<file path="src/rtl/mag_threshold_detector_pkg.sv">
// Shared definitions for the Goertzel magnitude threshold detector:
// FSM state encoding and the default magnitude width.
package mag_threshold_detector_pkg;

  localparam int MAG_W_DEF = 16;

  typedef enum logic [1:0] {
    S_IDLE = 2'd0,
    S_ARM  = 2'd1,
    S_DET  = 2'd2,
    S_REL  = 2'd3
  } state_t;

endpackage

</file>
<file path="src/rtl/mag_peak_hold.sv">
// Peak-hold with exponential decay on each magnitude strobe, plus the
// log-scale thermometer bar derived from the updated peak.
module mag_peak_hold
  import mag_threshold_detector_pkg::*;
#(
  parameter int MAG_W       = MAG_W_DEF,
  parameter int DECAY_SHIFT = 4
) (
  input  logic             sys_clk,
  input  logic             rst_n,
  input  logic             clr,
  input  logic             mag_rdy,
  input  logic [MAG_W-1:0] mag_in,
  output logic [MAG_W-1:0] peak,
  output logic [7:0]       bar
);

  logic [MAG_W-1:0] peak_reg;
  logic [MAG_W-1:0] peak_next;
  logic [MAG_W-1:0] step;
  logic [7:0]       bar_reg;
  logic [7:0]       bar_next;

  always_comb begin
    step = peak_reg >> DECAY_SHIFT;
    if (step == '0) begin
      step = MAG_W'(1);
    end
    peak_next = peak_reg;
    if (mag_rdy) begin
      if (mag_in >= peak_reg) begin
        peak_next = mag_in;
      end else if (peak_reg > step) begin
        peak_next = peak_reg - step;
      end else begin
        peak_next = '0;
      end
    end
  end

  // bar[i] is set when any bit from MSB down to MAG_W-8+i of the new peak is set
  for (genvar gi = 0; gi < 8; gi++) begin : g_bar
    assign bar_next[gi] = |(peak_next >> (MAG_W - 8 + gi));
  end

  always_ff @(posedge sys_clk or negedge rst_n) begin
    if (!rst_n) begin
      peak_reg <= '0;
      bar_reg  <= '0;
    end else if (clr) begin
      peak_reg <= '0;
      bar_reg  <= '0;
    end else begin
      peak_reg <= peak_next;
      bar_reg  <= bar_next;
    end
  end

  assign peak = peak_reg;
  assign bar  = bar_reg;

endmodule

</file>
<file path="src/rtl/mag_threshold_detector.sv">
// Hysteresis tone detector with consecutive-sample debounce on Goertzel
// magnitude strobes; drives det level, rise pulse, event count and peak bar.
module mag_threshold_detector
  import mag_threshold_detector_pkg::*;
#(
  parameter int MAG_W       = MAG_W_DEF,
  parameter int N_ON        = 4,
  parameter int N_OFF       = 8,
  parameter int DECAY_SHIFT = 4
) (
  input  logic             sys_clk,
  input  logic             rst_n,
  input  logic             clr,
  input  logic [MAG_W-1:0] mag_in,
  input  logic             mag_rdy,
  input  logic [MAG_W-1:0] thr_on,
  input  logic [MAG_W-1:0] thr_off,
  output logic             det,
  output logic             det_rise,
  output logic [MAG_W-1:0] peak,
  output logic [7:0]       bar,
  output logic [7:0]       evt_cnt
);

  localparam logic [8:0] N_ON_C  = 9'(N_ON);
  localparam logic [8:0] N_OFF_C = 9'(N_OFF);

  state_t           state_reg, state_next;
  logic [7:0]       run_cnt_reg, run_cnt_next;
  logic             det_reg, det_next;
  logic             det_rise_reg, det_rise_next;
  logic [7:0]       evt_cnt_reg;
  logic [8:0]       run_inc;
  logic [MAG_W-1:0] thr_off_eff;
  logic             strobe;
  logic             hi;
  logic             lo;

  mag_peak_hold #(
    .MAG_W       (MAG_W),
    .DECAY_SHIFT (DECAY_SHIFT)
  ) u_peak (
    .sys_clk (sys_clk),
    .rst_n   (rst_n),
    .clr     (clr),
    .mag_rdy (mag_rdy),
    .mag_in  (mag_in),
    .peak    (peak),
    .bar     (bar)
  );

  // A release threshold above the assert threshold is clamped down to it
  assign thr_off_eff = (thr_off > thr_on) ? thr_on : thr_off;
  assign hi          = (mag_in >= thr_on);
  assign lo          = (mag_in < thr_off_eff);
  assign strobe      = mag_rdy & ~clr;
  assign run_inc     = {1'b0, run_cnt_reg} + 9'd1;

  always_comb begin
    state_next    = state_reg;
    run_cnt_next  = run_cnt_reg;
    det_rise_next = 1'b0;
    if (strobe) begin
      unique case (state_reg)
        S_IDLE: begin
          if (hi) begin
            if (N_ON == 1) begin
              state_next    = S_DET;
              run_cnt_next  = '0;
              det_rise_next = 1'b1;
            end else begin
              state_next   = S_ARM;
              run_cnt_next = 8'd1;
            end
          end
        end
        S_ARM: begin
          if (!hi) begin
            state_next   = S_IDLE;
            run_cnt_next = '0;
          end else if (run_inc >= N_ON_C) begin
            state_next    = S_DET;
            run_cnt_next  = '0;
            det_rise_next = 1'b1;
          end else begin
            run_cnt_next = run_inc[7:0];
          end
        end
        S_DET: begin
          if (lo) begin
            if (N_OFF == 1) begin
              state_next   = S_IDLE;
              run_cnt_next = '0;
            end else begin
              state_next   = S_REL;
              run_cnt_next = 8'd1;
            end
          end
        end
        S_REL: begin
          if (!lo) begin
            state_next   = S_DET;
            run_cnt_next = '0;
          end else if (run_inc >= N_OFF_C) begin
            state_next   = S_IDLE;
            run_cnt_next = '0;
          end else begin
            run_cnt_next = run_inc[7:0];
          end
        end
        default: begin
          state_next   = S_IDLE;
          run_cnt_next = '0;
        end
      endcase
    end
    det_next = (state_next == S_DET) || (state_next == S_REL);
  end

  always_ff @(posedge sys_clk or negedge rst_n) begin
    if (!rst_n) begin
      state_reg    <= S_IDLE;
      run_cnt_reg  <= '0;
      det_reg      <= 1'b0;
      det_rise_reg <= 1'b0;
      evt_cnt_reg  <= '0;
    end else if (clr) begin
      state_reg    <= S_IDLE;
      run_cnt_reg  <= '0;
      det_reg      <= 1'b0;
      det_rise_reg <= 1'b0;
      evt_cnt_reg  <= '0;
    end else begin
      state_reg    <= state_next;
      run_cnt_reg  <= run_cnt_next;
      det_reg      <= det_next;
      det_rise_reg <= det_rise_next;
      evt_cnt_reg  <= evt_cnt_reg + {7'd0, det_rise_next};
    end
  end

  assign det      = det_reg;
  assign det_rise = det_rise_reg;
  assign evt_cnt  = evt_cnt_reg;

endmodule

</file>
<file path="config.mk">
export PLATFORM = ihp-sg13g2
export DESIGN_NAME = mag_threshold_detector
export DESIGN_NICKNAME = d
export VERILOG_FILES = /design/src/rtl/mag_threshold_detector_pkg.sv /design/src/rtl/mag_peak_hold.sv /design/src/rtl/mag_threshold_detector.sv
export SDC_FILE = /design/constraint.sdc
export NUM_CORES = 1
export LEC_CHECK = 0
export BUFFER_PORTS_ARGS = -buffer_cell sg13g2_buf_4
export CORE_MARGIN = 20
export CORE_UTILIZATION = 30
export CTS_BUF_LIST = sg13g2_buf_8
export CTS_CLUSTER_SIZE = 5
export DETAILED_ROUTE_END_ITERATION = 6
export HOLD_SLACK_MARGIN = 0.06
export PLACE_DENSITY_LB_ADDON = 0.08
export RECOVER_POWER = 25
export SLEW_MARGIN = 40
export SYNTH_ARGS = -nofsm -noshare
export SYNTH_HDL_FRONTEND = slang
export SYNTH_SLANG_ARGS = --single-unit
</file>
<file path="constraint.sdc">
create_clock -name sys_clk -period 2.1 [get_ports sys_clk]
set_input_delay 0.525 -clock sys_clk [delete_from_list [all_inputs] [get_ports sys_clk]]
set_output_delay 0.525 -clock sys_clk [all_outputs]
set_load 0.01 [all_outputs]
</file>
Word-level counts from Yosys, hierarchy flattened --
Index checks and enable logic that the tools add are counted.
Cells by class: order comparisons 7, $add $sub $neg 3, equality and inequality tests 7, reductions and logical operators 13, bitwise logic cells 2, multiplexer cells 32
Operators with widths (count):
- two-way mux 16 bit | 5
- two-way mux 8 bit | 10
- greater-or-equal comparator 16 bit | 2
- > comparator 16 bit | 2
- one-hot mux 8 bit (4 select lines) | 1
- logical NOT 16 bit | 1
- less-than comparator 16 bit | 1
- two-way mux 2 bit | 8
- subtractor 16 bit | 1
- two-way mux 12 bit | 1
- adder 8 x 1 -> 9 bit (second input constant) | 1
- greater-or-equal comparator 9 x 3 -> 1 bit (second input constant) | 1
- greater-or-equal comparator 9 x 4 -> 1 bit (second input constant) | 1
- adder 8 x 1 -> 8 bit | 1
- == test 2 bit (second input constant) | 4
- one-hot mux 2 bit (4 select lines) | 1
- OR reduction 8 bit | 1
- OR reduction 7 bit | 1
- two-way mux 1 bit | 6
- inequality test 3 bit (second input constant) | 2
- OR reduction 6 bit | 1
- OR reduction 5 bit | 1
- nonzero test 2 bit | 2
- OR reduction 4 bit | 1
- other kinds (8) | 8
Storage, ports and cells: logic and storage cells 72, output and inout bits 34, flip-flop bits (word level) 44, input port bits 52

Logic depth before layout (Yosys ltp) --
Gate-level depths: netlist of the first run.
depth after elaboration 9, mapped depth 14

Cells and area by module --
A second synthesis of the first run with hierarchy kept.
Second synthesis, totals: cells, all modules 692, area, all modules 8243.9 µm²
Modules (own cells, without submodules):
- mag_peak_hold | seq. area each 1126.7 µm², instances 1, cells each 352, area each 4477.5 µm²
- mag_threshold_detector | seq. area each 685.8 µm², instances 1, cells each 340, area each 3766.4 µm²

Worst setup path before layout of the first run --
OpenSTA, ideal clock, no wires.
path kind input -> register, start point in thr_on[11], end point reg run_cnt_reg[1], stages 13, setup slack -0.017 ns, required time 1.971 ns, arrival 1.988 ns, cell sequence buf_4 > xor2_1 > nor4_2 > nand3_1 > a21oi_2 > a21o_1 > buf_4 > a221oi_1 > or4_1 > a221oi_1 > nor2_2 > o21ai_1 > a22oi_1
On the way: longest elaborated chain between the ends 7
Ends and longest elaborated chain:
- start, declared | RTL line mag_threshold_detector.sv:16 | input logic [MAG_W-1:0] thr_on,
- > comparator 16 bit | RTL line mag_threshold_detector.sv:53 | assign thr_off_eff = (thr_off > thr_on) ? thr_on : thr_off;
- two-way mux 16 bit | RTL line mag_threshold_detector.sv:53
- less-than comparator 16 bit | RTL line mag_threshold_detector.sv:55 | assign lo = (mag_in < thr_off_eff);
- two-way mux 8 bit | RTL line mag_threshold_detector.sv:101 | if (!lo) begin
- one-hot mux 8 bit (4 select lines) | RTL line mag_threshold_detector.sv:64 | unique case (state_reg)
- two-way mux 8 bit | RTL line mag_threshold_detector.sv:63 | if (strobe) begin
- two-way mux 8 bit | RTL line mag_threshold_detector.sv:127 | end else if (clr) begin
- end signal, assigned | RTL line mag_threshold_detector.sv:135 | run_cnt_reg <= run_cnt_next;
- end, declared | RTL line mag_threshold_detector.sv:29 | logic [7:0] run_cnt_reg, run_cnt_next;
Several ways; a longest one is shown, not always the timed one. The select of a mux whose other input is x is not followed. A chain may end at the register's enable or synchronous reset.

Worst setup path in the final report of the first run --
start point in thr_on[0], end point reg state_reg[0]
On the way: longest elaborated chain between the ends 7
Ends and longest elaborated chain:
- > comparator 16 bit | RTL line mag_threshold_detector.sv:53
- two-way mux 16 bit | RTL line mag_threshold_detector.sv:53
- less-than comparator 16 bit | RTL line mag_threshold_detector.sv:55
- two-way mux 2 bit, on equally long branches | RTL line mag_threshold_detector.sv:101, mag_threshold_detector.sv:90
- one-hot mux 2 bit (4 select lines) (*) | RTL line mag_threshold_detector.sv:64
- two-way mux 2 bit (*) | RTL line mag_threshold_detector.sv:63
- two-way mux 2 bit (*) | RTL line mag_threshold_detector.sv:127
- end signal, assigned | RTL line mag_threshold_detector.sv:134 | state_reg <= state_next;
- end, declared | RTL line mag_threshold_detector.sv:28 | state_t state_reg, state_next;
Mark *: on every way between the ends. The rest lies on a longest branch, timed or not.

==> impl_metrics.ini, run 1 <==
[sta]
skew_ns = 0.00374
holdWs_ns = 0.336
max_freq_mhz = 460
slew_violations = 0
finalHoldViolations = 0
post-route-min-period_ns = 2.17
setup_viol = 4
worst_slew_pin_slew_ns = 0.246
drv_fanout = 0
rsz0062_at_grt = true
worst_slack_ns = -0.0730
post-route-period-util_pct = 103
slew_headroom_pct = 90.2
setup_tns_ns = -0.204

[drt]
antenna_left = 0
routedWlPerCell_microns = 24.3
via_per_inst = 5.85
drt-total-wl_microns = 20000
drtIter0Drc = 268
drt_pass1_iterations = 4
dr_total_vias = 4820
drc = 0

[placement]
dp_hpwl_microns = 17000
place_inst = 798
globalplace.congestion = 0.491
numPortBuffers = 85
dpl_cell_area_sq_um = 9300

[setup_path]
path_cells = buf_16 > nand2b_1 > nand4_1 > nor4_2 > buf_2 > a21oi_2 > a21oi_2 > mux2_1 > or4_1 > a221oi_1 > buf_2 > nor2_2 > buf_1 > a21oi_2 > a21oi_2
crit_path_max_fanout = 6
required_ns = 2.15
cp_data_arrival_time_ns = 2.22
crit_path_max_incr_delay_ns = 0.22
worstSetupPathType = input port to register
critPathLaunchType = input port
cp-end-kind = register
crit_path_frequent_cell = a21oi_2
cp_slowest_cell = or4_1

[synth]
synthFlopType = dfrbpq_1
netlist.area_leader.share_pct = 24.1
syn_area_sq_um = 7530
ys_seq_elements = 37
synth_fp_nets = 663
synth_seq_area_share_pct = 24.1
synth_common_cells = nor2_1 (54), o21ai_1 (53), nand2b_1 (49)
synth_cells = 611
synth.area.top_cells = dfrbpq_1 (24%), o21ai_1 (6.4%), nand2b_1 (5.9%)
synth.avg_cell_area_sq_um = 12.3
yosysWarnings = 1
synth.most_common_cell = nor2_1
synth_top_area_cell = dfrbpq_1
synth.distinct_cells = 34

[power]
powerDensity_nw_per_um2 = 254
p_leak_nw = 953
vdd_ir_drop_max_uv = 5280

[clocking]
cts_tree = done
clock_path_buffers = 2
cts-htree-levels = 3
cts_buffers = 9
clk_latency_ns = 0.17
cts_root_buf = buf_8
clkTransAtPathRegs_ns = 0.03
cts_sinks = 37

[floorplan]
rows = 41
die_y_microns = 198
n_tap_cell = 0
start_util_pct = 30.8
core_area_sq_um = 24500
die_x_microns = 198
dieArea_sq_um = 39400
io_pins = 86

[finish]
nets = 875
fill_cells = 1652
antenna_cells = 0
syn2layout_area_growth_pct = 31.3
fin_cells = 824
largest_reg_flops = 16
seqCellArea_sq_um = 1830
fin_area_sq_um = 9890
multi_input_area_sq_um = 4970
drive_gt1_share_pct = 18.9

[global_route]
grt_remaining_overflow = 0
track_usage_pct = 6.81
antenna_found_initial = 0
grt_pass1_wl_microns = 31300
grt_max_degree = 9
grt_pass1_vias = 4868

[outcome]
violations = negative setup slack
status = finished, violations left

[worst_hold_path]
min_path_type = register to register

[flow_run]
drv_cap = 0
==> final timing paths <==
check                                start               to  slack, ns  cells after the start
min                             evt_cnt[3]       evt_cnt[3]       0.34                      2
min in group asynchronous            rst_n  u_peak.peak[11]       0.64                      1
min reg2reg                     evt_cnt[3]       evt_cnt[3]       0.34                      2
max                              thr_on[0]     state_reg[0]      -0.07                     15
max in group asynchronous            rst_n   u_peak.peak[0]       1.14                      2
max reg2reg                u_peak.peak[11]    u_peak.bar[3]       0.13                     11
==> layout by cell type (no fill, tap or decap), types with 3 or more instances in the layout <==
cell type,netlist,final
buf_4,18,81
xnor2_1,16,16
inv_1,45,46
a221oi_1,20,20
buf_8,7,19
nor2b_1,25,24
nor3_2,1,3
nor2_1,54,54
mux2_2,4,4
or2_1,9,9
nand3b_1,6,6
and4_1,6,5
o21ai_1,53,53
or4_1,3,3
a22oi_1,15,15
buf_1,12,135
a21oi_2,2,5
a21oi_1,33,30
dfrbpq_1,37,28
nor3_1,16,14
dfrbpq_2,0,9
nor4_1,11,8
xor2_1,26,26
buf_2,8,19
and3_1,6,6
a21o_1,14,13
nand2b_1,49,47
nand3_1,25,25
nor4_2,2,5
and2_1,12,12
nand4_1,23,23
nand2_1,48,48
==> stage by stage <==
step                      utilization [%]  power, mW  worst slack [ns]
final                                40.4       2.51           -0.0730
after detailed placement             38.0       1.95            -0.251
after floorplan                         -       1.63           0.00613
after global routing                 40.4       2.66            -0.138
after CTS                            39.0       2.49          0.000408
after global placement               38.0       1.95            -0.218
==> worst max-delay path, delay by kind of cell <==
| family | cells | cell delay (ns) |
|---|---|---|
| mux | 1 | 0.20 |
| buf+inv | 4 | 0.38 |
| compound gates | 5 | 0.48 |
| simple gates | 5 | 0.66 |
==> layer usage <==
layer	routed length, microns	global-route usage [%]	vias to the layer above
Metal5	0	0	-
Metal4	775	0.102	0
Metal3	8820	10.9	121
Metal2	10400	16.9	2134
Metal1	-	-	2565
==> where the power goes <==
part | switching, mW | internal, mW | total, mW
combinational | 0.473 | 0.447 | 0.920
clock | 0.199 | 0.319 | 0.518
sequential | 0.0367 | 1.04 | 1.07
==> cells by family (layout without fill, tap and decap cells) <==
logic type      after synthesis  after routing  share of synthesized area (%)
mux                           6              6                           1.54
simple gates                299            299                           36.1
compound gates              137            137                           19.1
buf+inv                      90            303                           11.0
flops                        37             37                           24.1
xor+xnor                     42             42                           8.10
==> cell type report <==
| type | count | share of cell area [%] |
|---|---|---|
| Clock buffer | 9 | 2.15 |
| Clock inverter | 3 | 0.165 |
| Inverter | 45 | 2.55 |
| Multi-Input combinational cell | 484 | 50.2 |
| Sequential cell | 37 | 18.5 |
| Timing Repair Buffer | 246 | 26.4 |
==> repair_timing <==
item / 4_1_cts / 5_1_grt
setup endpoints to repair: 4 / 19
hold buffers: 0 / 0
gates resized for setup: 0 / 47
pin swaps: 5 / 37
setup buffers: 4 / 12
Power figures use the tool's default switching activity.
==> inputs of run 2 (changes only) <==
Settings changed: ABC_AREA from default to 1.
==> impl_metrics.ini, run 2 <==
[outcome]
status = finished, violations left
violations = negative setup slack

[synth]
synth.distinct_cells = 35
synth_fp_nets = 622
synth_top_area_cell = dfrbpq_1
synth_cells = 570
synth_seq_area_share_pct = 28.3
synthFlopType = dfrbpq_1
yosysWarnings = 1
synth.avg_cell_area_sq_um = 11.2
synth.area.top_cells = dfrbpq_1 (28%), nor2_1 (9.7%), nand2_1 (9.6%)
synth.most_common_cell = inv_1
syn_area_sq_um = 6410
ys_seq_elements = 37
synth_common_cells = inv_1 (95), nor2_1 (86), nand2_1 (85)
netlist.area_leader.share_pct = 28.3

[floorplan]
rows = 37
n_tap_cell = 0
dieArea_sq_um = 34700
die_x_microns = 186
core_area_sq_um = 20400
io_pins = 86
die_y_microns = 186
start_util_pct = 31.4

[worst_hold_path]
holdPathStages = 2
min_path_type = register to register
whs_endpoint = run_cnt_reg[2]
hp-start = run_cnt_reg[2]

[placement]
post-place-ws_ns = -0.417
numPortBuffers = 85
globalplace.congestion = 0.510
place_inst = 796
dp_hpwl_microns = 15000

[finish]
final_core_util_pct = 47.9
largest_reg_flops = 16
final_cell_mix = buf_1 (179), inv_1 (84), nor2_1 (82)
antenna_cells = 0
fill_cells = 1319
nets = 908
fin_cells = 857
layout_commonest_cell = buf_1
syn2layout_area_growth_pct = 52.6
drive_gt1_share_pct = 25.8

[global_route]
antenna_found_initial = 0
grt_max_degree = 9
grt_pass1_vias = 4808
grt_pass1_wl_microns = 29200
grt_remaining_overflow = 0
track_usage_pct = 7.25

[power]
p_leak_nw = 718
vdd_ir_drop_max_uv = 5910
powerDensity_nw_per_um2 = 250

[sta]
post-route-period-util_pct = 111
skew_ns = 0.00369
drv_fanout = 0
max_freq_mhz = 430
setup_tns_ns = -1.23
finalHoldViolations = 0
rsz0062_at_grt = true
slew_headroom_pct = 88.5
worst_slew_pin_slew_ns = 0.289
post-route-min-period_ns = 2.32
slew_violations = 0
worst_slack_ns = -0.223
holdWs_ns = 0.328
setup_viol = 13

[drt]
drt-total-wl_microns = 18300
drtIter0Drc = 244
antenna_left = 0
dr_total_vias = 4490
routedWlPerCell_microns = 21.4
drt_pass1_iterations = 4
drc = 0
via_per_inst = 5.24

[clocking]
cts-htree-levels = 3
clkTransAtPathRegs_ns = 0.02
cts_buffers = 9
cts_sinks = 37
clk_latency_ns = 0.17
hold_buffers = 0
clock_path_buffers = 2
cts_tree = done
cts_root_buf = buf_8

[setup_path]
crit_path_max_incr_delay_ns = 0.17
cp_top_family = simple AND/OR/NAND/NOR gates
timing.rr.start = u_peak.peak[5]
cp-end-kind = register
cp_slowest_cell = nand4_1
r2r_cells = 26
cp_data_arrival_time_ns = 2.38
crit_path_frequent_cell = nand2_2
required_ns = 2.15
reg2reg_slack_ns = 0.01
cp.buffers_inverters = 5
crit_start = thr_off[7]
crit_path_max_fanout = 7
critPathLaunchType = input port
r2r_end = u_peak.bar[2]
worstSetupPathType = input port to register

[flow_run]
drv_cap = 0
## run 2: cell families (layout without fill, tap and decap cells)
family,count (synthesis),in the layout,synth area share (%)
simple gates,282,282,36.8
compound gates,126,126,19.7
buf+inv,116,403,13.2
flops,37,37,28.3
xor+xnor,9,9,2.04
## run 2: worst reg2reg max path, stage by stage (launching register included)
cell and delay, ns:
dfrbpq_1 0.21, nor2_1 0.09, nand2_2 0.07, nor2_2 0.05, nand2_2 0.05, nand2_2 0.05
nand2_2 0.06, nand2_2 0.05, nand2_2 0.05, nand2_2 0.04, nand3_1 0.12, nand3_1 0.07
nand2_2 0.06, nand2_2 0.04, nand2_1 0.07, nand3_1 0.07, a21oi_2 0.09, nand3_1 0.05
nand2_1 0.07, xnor2_1 0.13, nand2_2 0.05, nand2_2 0.06, nand2_2 0.06, nand2_2 0.07
nor3_2 0.14, buf_1 0.10, inv_1 0.02
## run 2: final cells by class
class                           instances  area [sq um]  area share, %
Clock buffer                            9           212           2.17
Clock inverter                          3          16.3          0.167
Inverter                              101           662           6.77
Multi-Input combinational cell        417          3970           40.5
Sequential cell                        37          1810           18.5
Timing Repair Buffer                  290          3110           31.8
## run 2: layer usage
metal | vias to the layer above | track usage [%] | wire length [microns]
Metal3 | 93 | 11.6 | 7910
Metal5 | - | 0 | 7
Metal4 | 2 | 0 | 466
Metal1 | 2462 | - | -
Metal2 | 1933 | 18.2 | 9950
## run 2: where the power goes
group	internal [mW]	total [mW]	switching [mW]
Combinational	0.421	0.899	0.477
Clock	0.318	0.510	0.191
Sequential	1.01	1.04	0.0207
## run 2: per-stage QoR
step                      power (mW)  area [sq um]
final                           2.44          9780
after floorplan                 1.51          6420
after detailed placement        1.82          8550
after global routing            2.59          9780
after global placement          1.82          8550
after CTS                       2.40          9440
## run 2: worst max path at each step
stage | end | slack (ns) | depth (start not counted)
final | run_cnt_reg[1] | -0.22 | 26
after global placement | run_cnt_reg[2] | -0.42 | 23
after global routing | run_cnt_reg[2] | -0.44 | 25
after detailed placement | run_cnt_reg[0] | -0.42 | 27
after floorplan | run_cnt_reg[0] | 0.002 | 24
after CTS | run_cnt_reg[1] | -0.21 | 25
## run 2: repair_timing
item                                    CTS  global route
endpoints found under the setup margin   13            33
gates resized for setup                  44            69
pin swaps                                27            39
setup buffers                            53            19
==> inputs of run 3 (changes only) <==
Settings changed: TNS_END_PERCENT from default to 1.
==> impl_metrics.ini, run 3 (same netlist as run 2, synthesis figures left out) <==
[sta]
setup_viol = 11
rsz0062_at_grt = true
drv_fanout = 0
post-route-min-period_ns = 2.29
worst_slack_ns = -0.193
slew_violations = 0
max_freq_mhz = 436
skew_ns = 0.00340
slew_headroom_pct = 88.2
finalHoldViolations = 0
post-route-period-util_pct = 109
worst_slew_pin_slew_ns = 0.297

[clocking]
cts_sinks = 37
cts_tree = done
cts_buffers = 9
hold_buffers = 0
cts_root_buf = buf_8
clkTransAtPathRegs_ns = 0.02
clk_latency_ns = 0.17
cts-htree-levels = 3
clock_path_buffers = 2

[setup_path]
crit_path_max_fanout = 8
crit_path_frequent_cell = nand2_2
cp.buffers_inverters = 4
crit_path_max_incr_delay_ns = 0.16
endpoint = run_cnt_reg[2]
r2r_end = u_peak.bar[0]
required_ns = 2.14
cp_data_arrival_time_ns = 2.33
critPathLaunchType = input port
cp_top_family = simple AND/OR/NAND/NOR gates
reg2reg_slack_ns = 0.01
path_cells = buf_16 > xor2_1 > a221oi_1 > nand4_1 > buf_2 > nor3_2 > nand4_1 > nand2_2 > buf_4 > nand2_1 > o21ai_1 > inv_1 > a21oi_1 > nand2_2 > nand2_2 > nand2_2 > nand2_2 > nand3_1 > nand2_2 > nand2_2 > o21ai_1
cp-end-kind = register
cp_num_cells = 21
worstSetupPathType = input port to register
cp_slowest_cell = nand4_1
crit_start = thr_on[15]
r2r_cells = 26
timing.rr.start = u_peak.peak[15]

[global_route]
track_usage_pct = 6.75
grt_max_degree = 9
grt_remaining_overflow = 0
grt_pass1_wl_microns = 27300
antenna_found_initial = 0
grt_pass1_vias = 4439

[finish]
fin_area_sq_um = 8910
antenna_cells = 0
drive_gt1_share_pct = 21.1
syn2layout_area_growth_pct = 39.0
fill_cells = 1400
largest_reg_flops = 16
nets = 861
final_cell_mix = buf_1 (148), inv_1 (95), nor2_1 (85), buf_4 (85), nand2_1 (70)
layout_commonest_cell = buf_1

[drt]
drc = 0
routedWlPerCell_microns = 21.0
antenna_left = 0
drt-total-wl_microns = 17000
dr_total_vias = 4205
drt_pass1_iterations = 4
via_per_inst = 5.19
drtIter0Drc = 172

[placement]
globalplace.congestion = 0.510
dpl_cell_area_sq_um = 8500
numPortBuffers = 85
dp_hpwl_microns = 14700
post-place-ws_ns = -0.405

[floorplan]
dieArea_sq_um = 34700
rows = 37
die_y_microns = 186
n_tap_cell = 0
start_util_pct = 31.4
die_x_microns = 186
core_area_sq_um = 20400
io_pins = 86

[flow_run]
drv_cap = 0

[power]
power_mw = 2.33
powerDensity_nw_per_um2 = 261
vdd_ir_drop_max_uv = 4360
p_leak_nw = 749

[worst_hold_path]
min_path_type = register to register

[outcome]
violations = negative setup slack
status = finished, violations left
run 3: changes by cell type in the layout (fill, tap and decap cells not counted), moves of 9 or more:
cell,change
buf_8,-11
nand2_2,-10
buf_2,-9
nand2_1,+10
buf_1,-31
inv_1,+11
buf_4,+12
run 3: worst min path at each step:
stage,start,to,cells past startpoint
after global routing,run_cnt_reg[2],run_cnt_reg[2],2
final,run_cnt_reg[2],run_cnt_reg[2],2
after detailed placement,u_peak.peak[0],u_peak.peak[0],2
after floorplan,run_cnt_reg[2],run_cnt_reg[2],2
after CTS,run_cnt_reg[2],run_cnt_reg[2],2
after global placement,run_cnt_reg[2],run_cnt_reg[2],2
run 3: layout make-up:
cell class                      count  area, sq um  area share [%]
Multi-Input combinational cell    417         3840            43.1
Timing Repair Buffer              243         2450            27.5
Sequential cell                    37         1810            20.3
Inverter                          101          577            6.48
Clock buffer                        9          212            2.38
Clock inverter                      3         16.3           0.183
run 3: layer usage:
layer	wire [microns]	share of wire, %	global-route usage [%]	vias up
Metal5	0	0	0	-
Metal4	123	0.72	0	0
Metal3	7470	44	11.0	31
Metal2	9410	55	16.6	1803
Metal1	-	-	-	2371
run 3: tightest hold or removal path: cells and delay by family (launching register included):
| family | cells | cell delay, ns |
|---|---|---|
| AO/OA/AOI/OAI | 1 | 0.06 |
| buffers and inverters | 1 | 0.04 |
| flip-flops | 1 | 0.18 |
run 3: what timing repair did:
action | in CTS | in global routing
pin swaps | 3 | 15
hold endpoints to repair | 0 | 0
gates resized for setup | 5 | 24
setup buffers | 5 | 1
endpoints found under the setup margin | 13 | 28
run 3: report_power, final:
group	total, mW	switching [mW]	internal, mW
clock	0.502	0.183	0.318
combinational	0.791	0.438	0.352
sequential	1.04	0.0207	1.01
total	2.33	0.642	1.68
run 3: per-stage QoR:
step	utilization (%)	setup TNS, ns	instances	hold WS [ns]
3_5_place_dp	41.7	-4.96	792	0.307
5_1_grt	43.7	-4.39	810	0.335
2_1_floorplan	-	-0.00493	570	0.286
6_report	43.7	-0.955	810	0.312
3_3_place_gp	41.7	-4.41	792	0.305
4_1_cts	43.1	-1.16	809	0.316
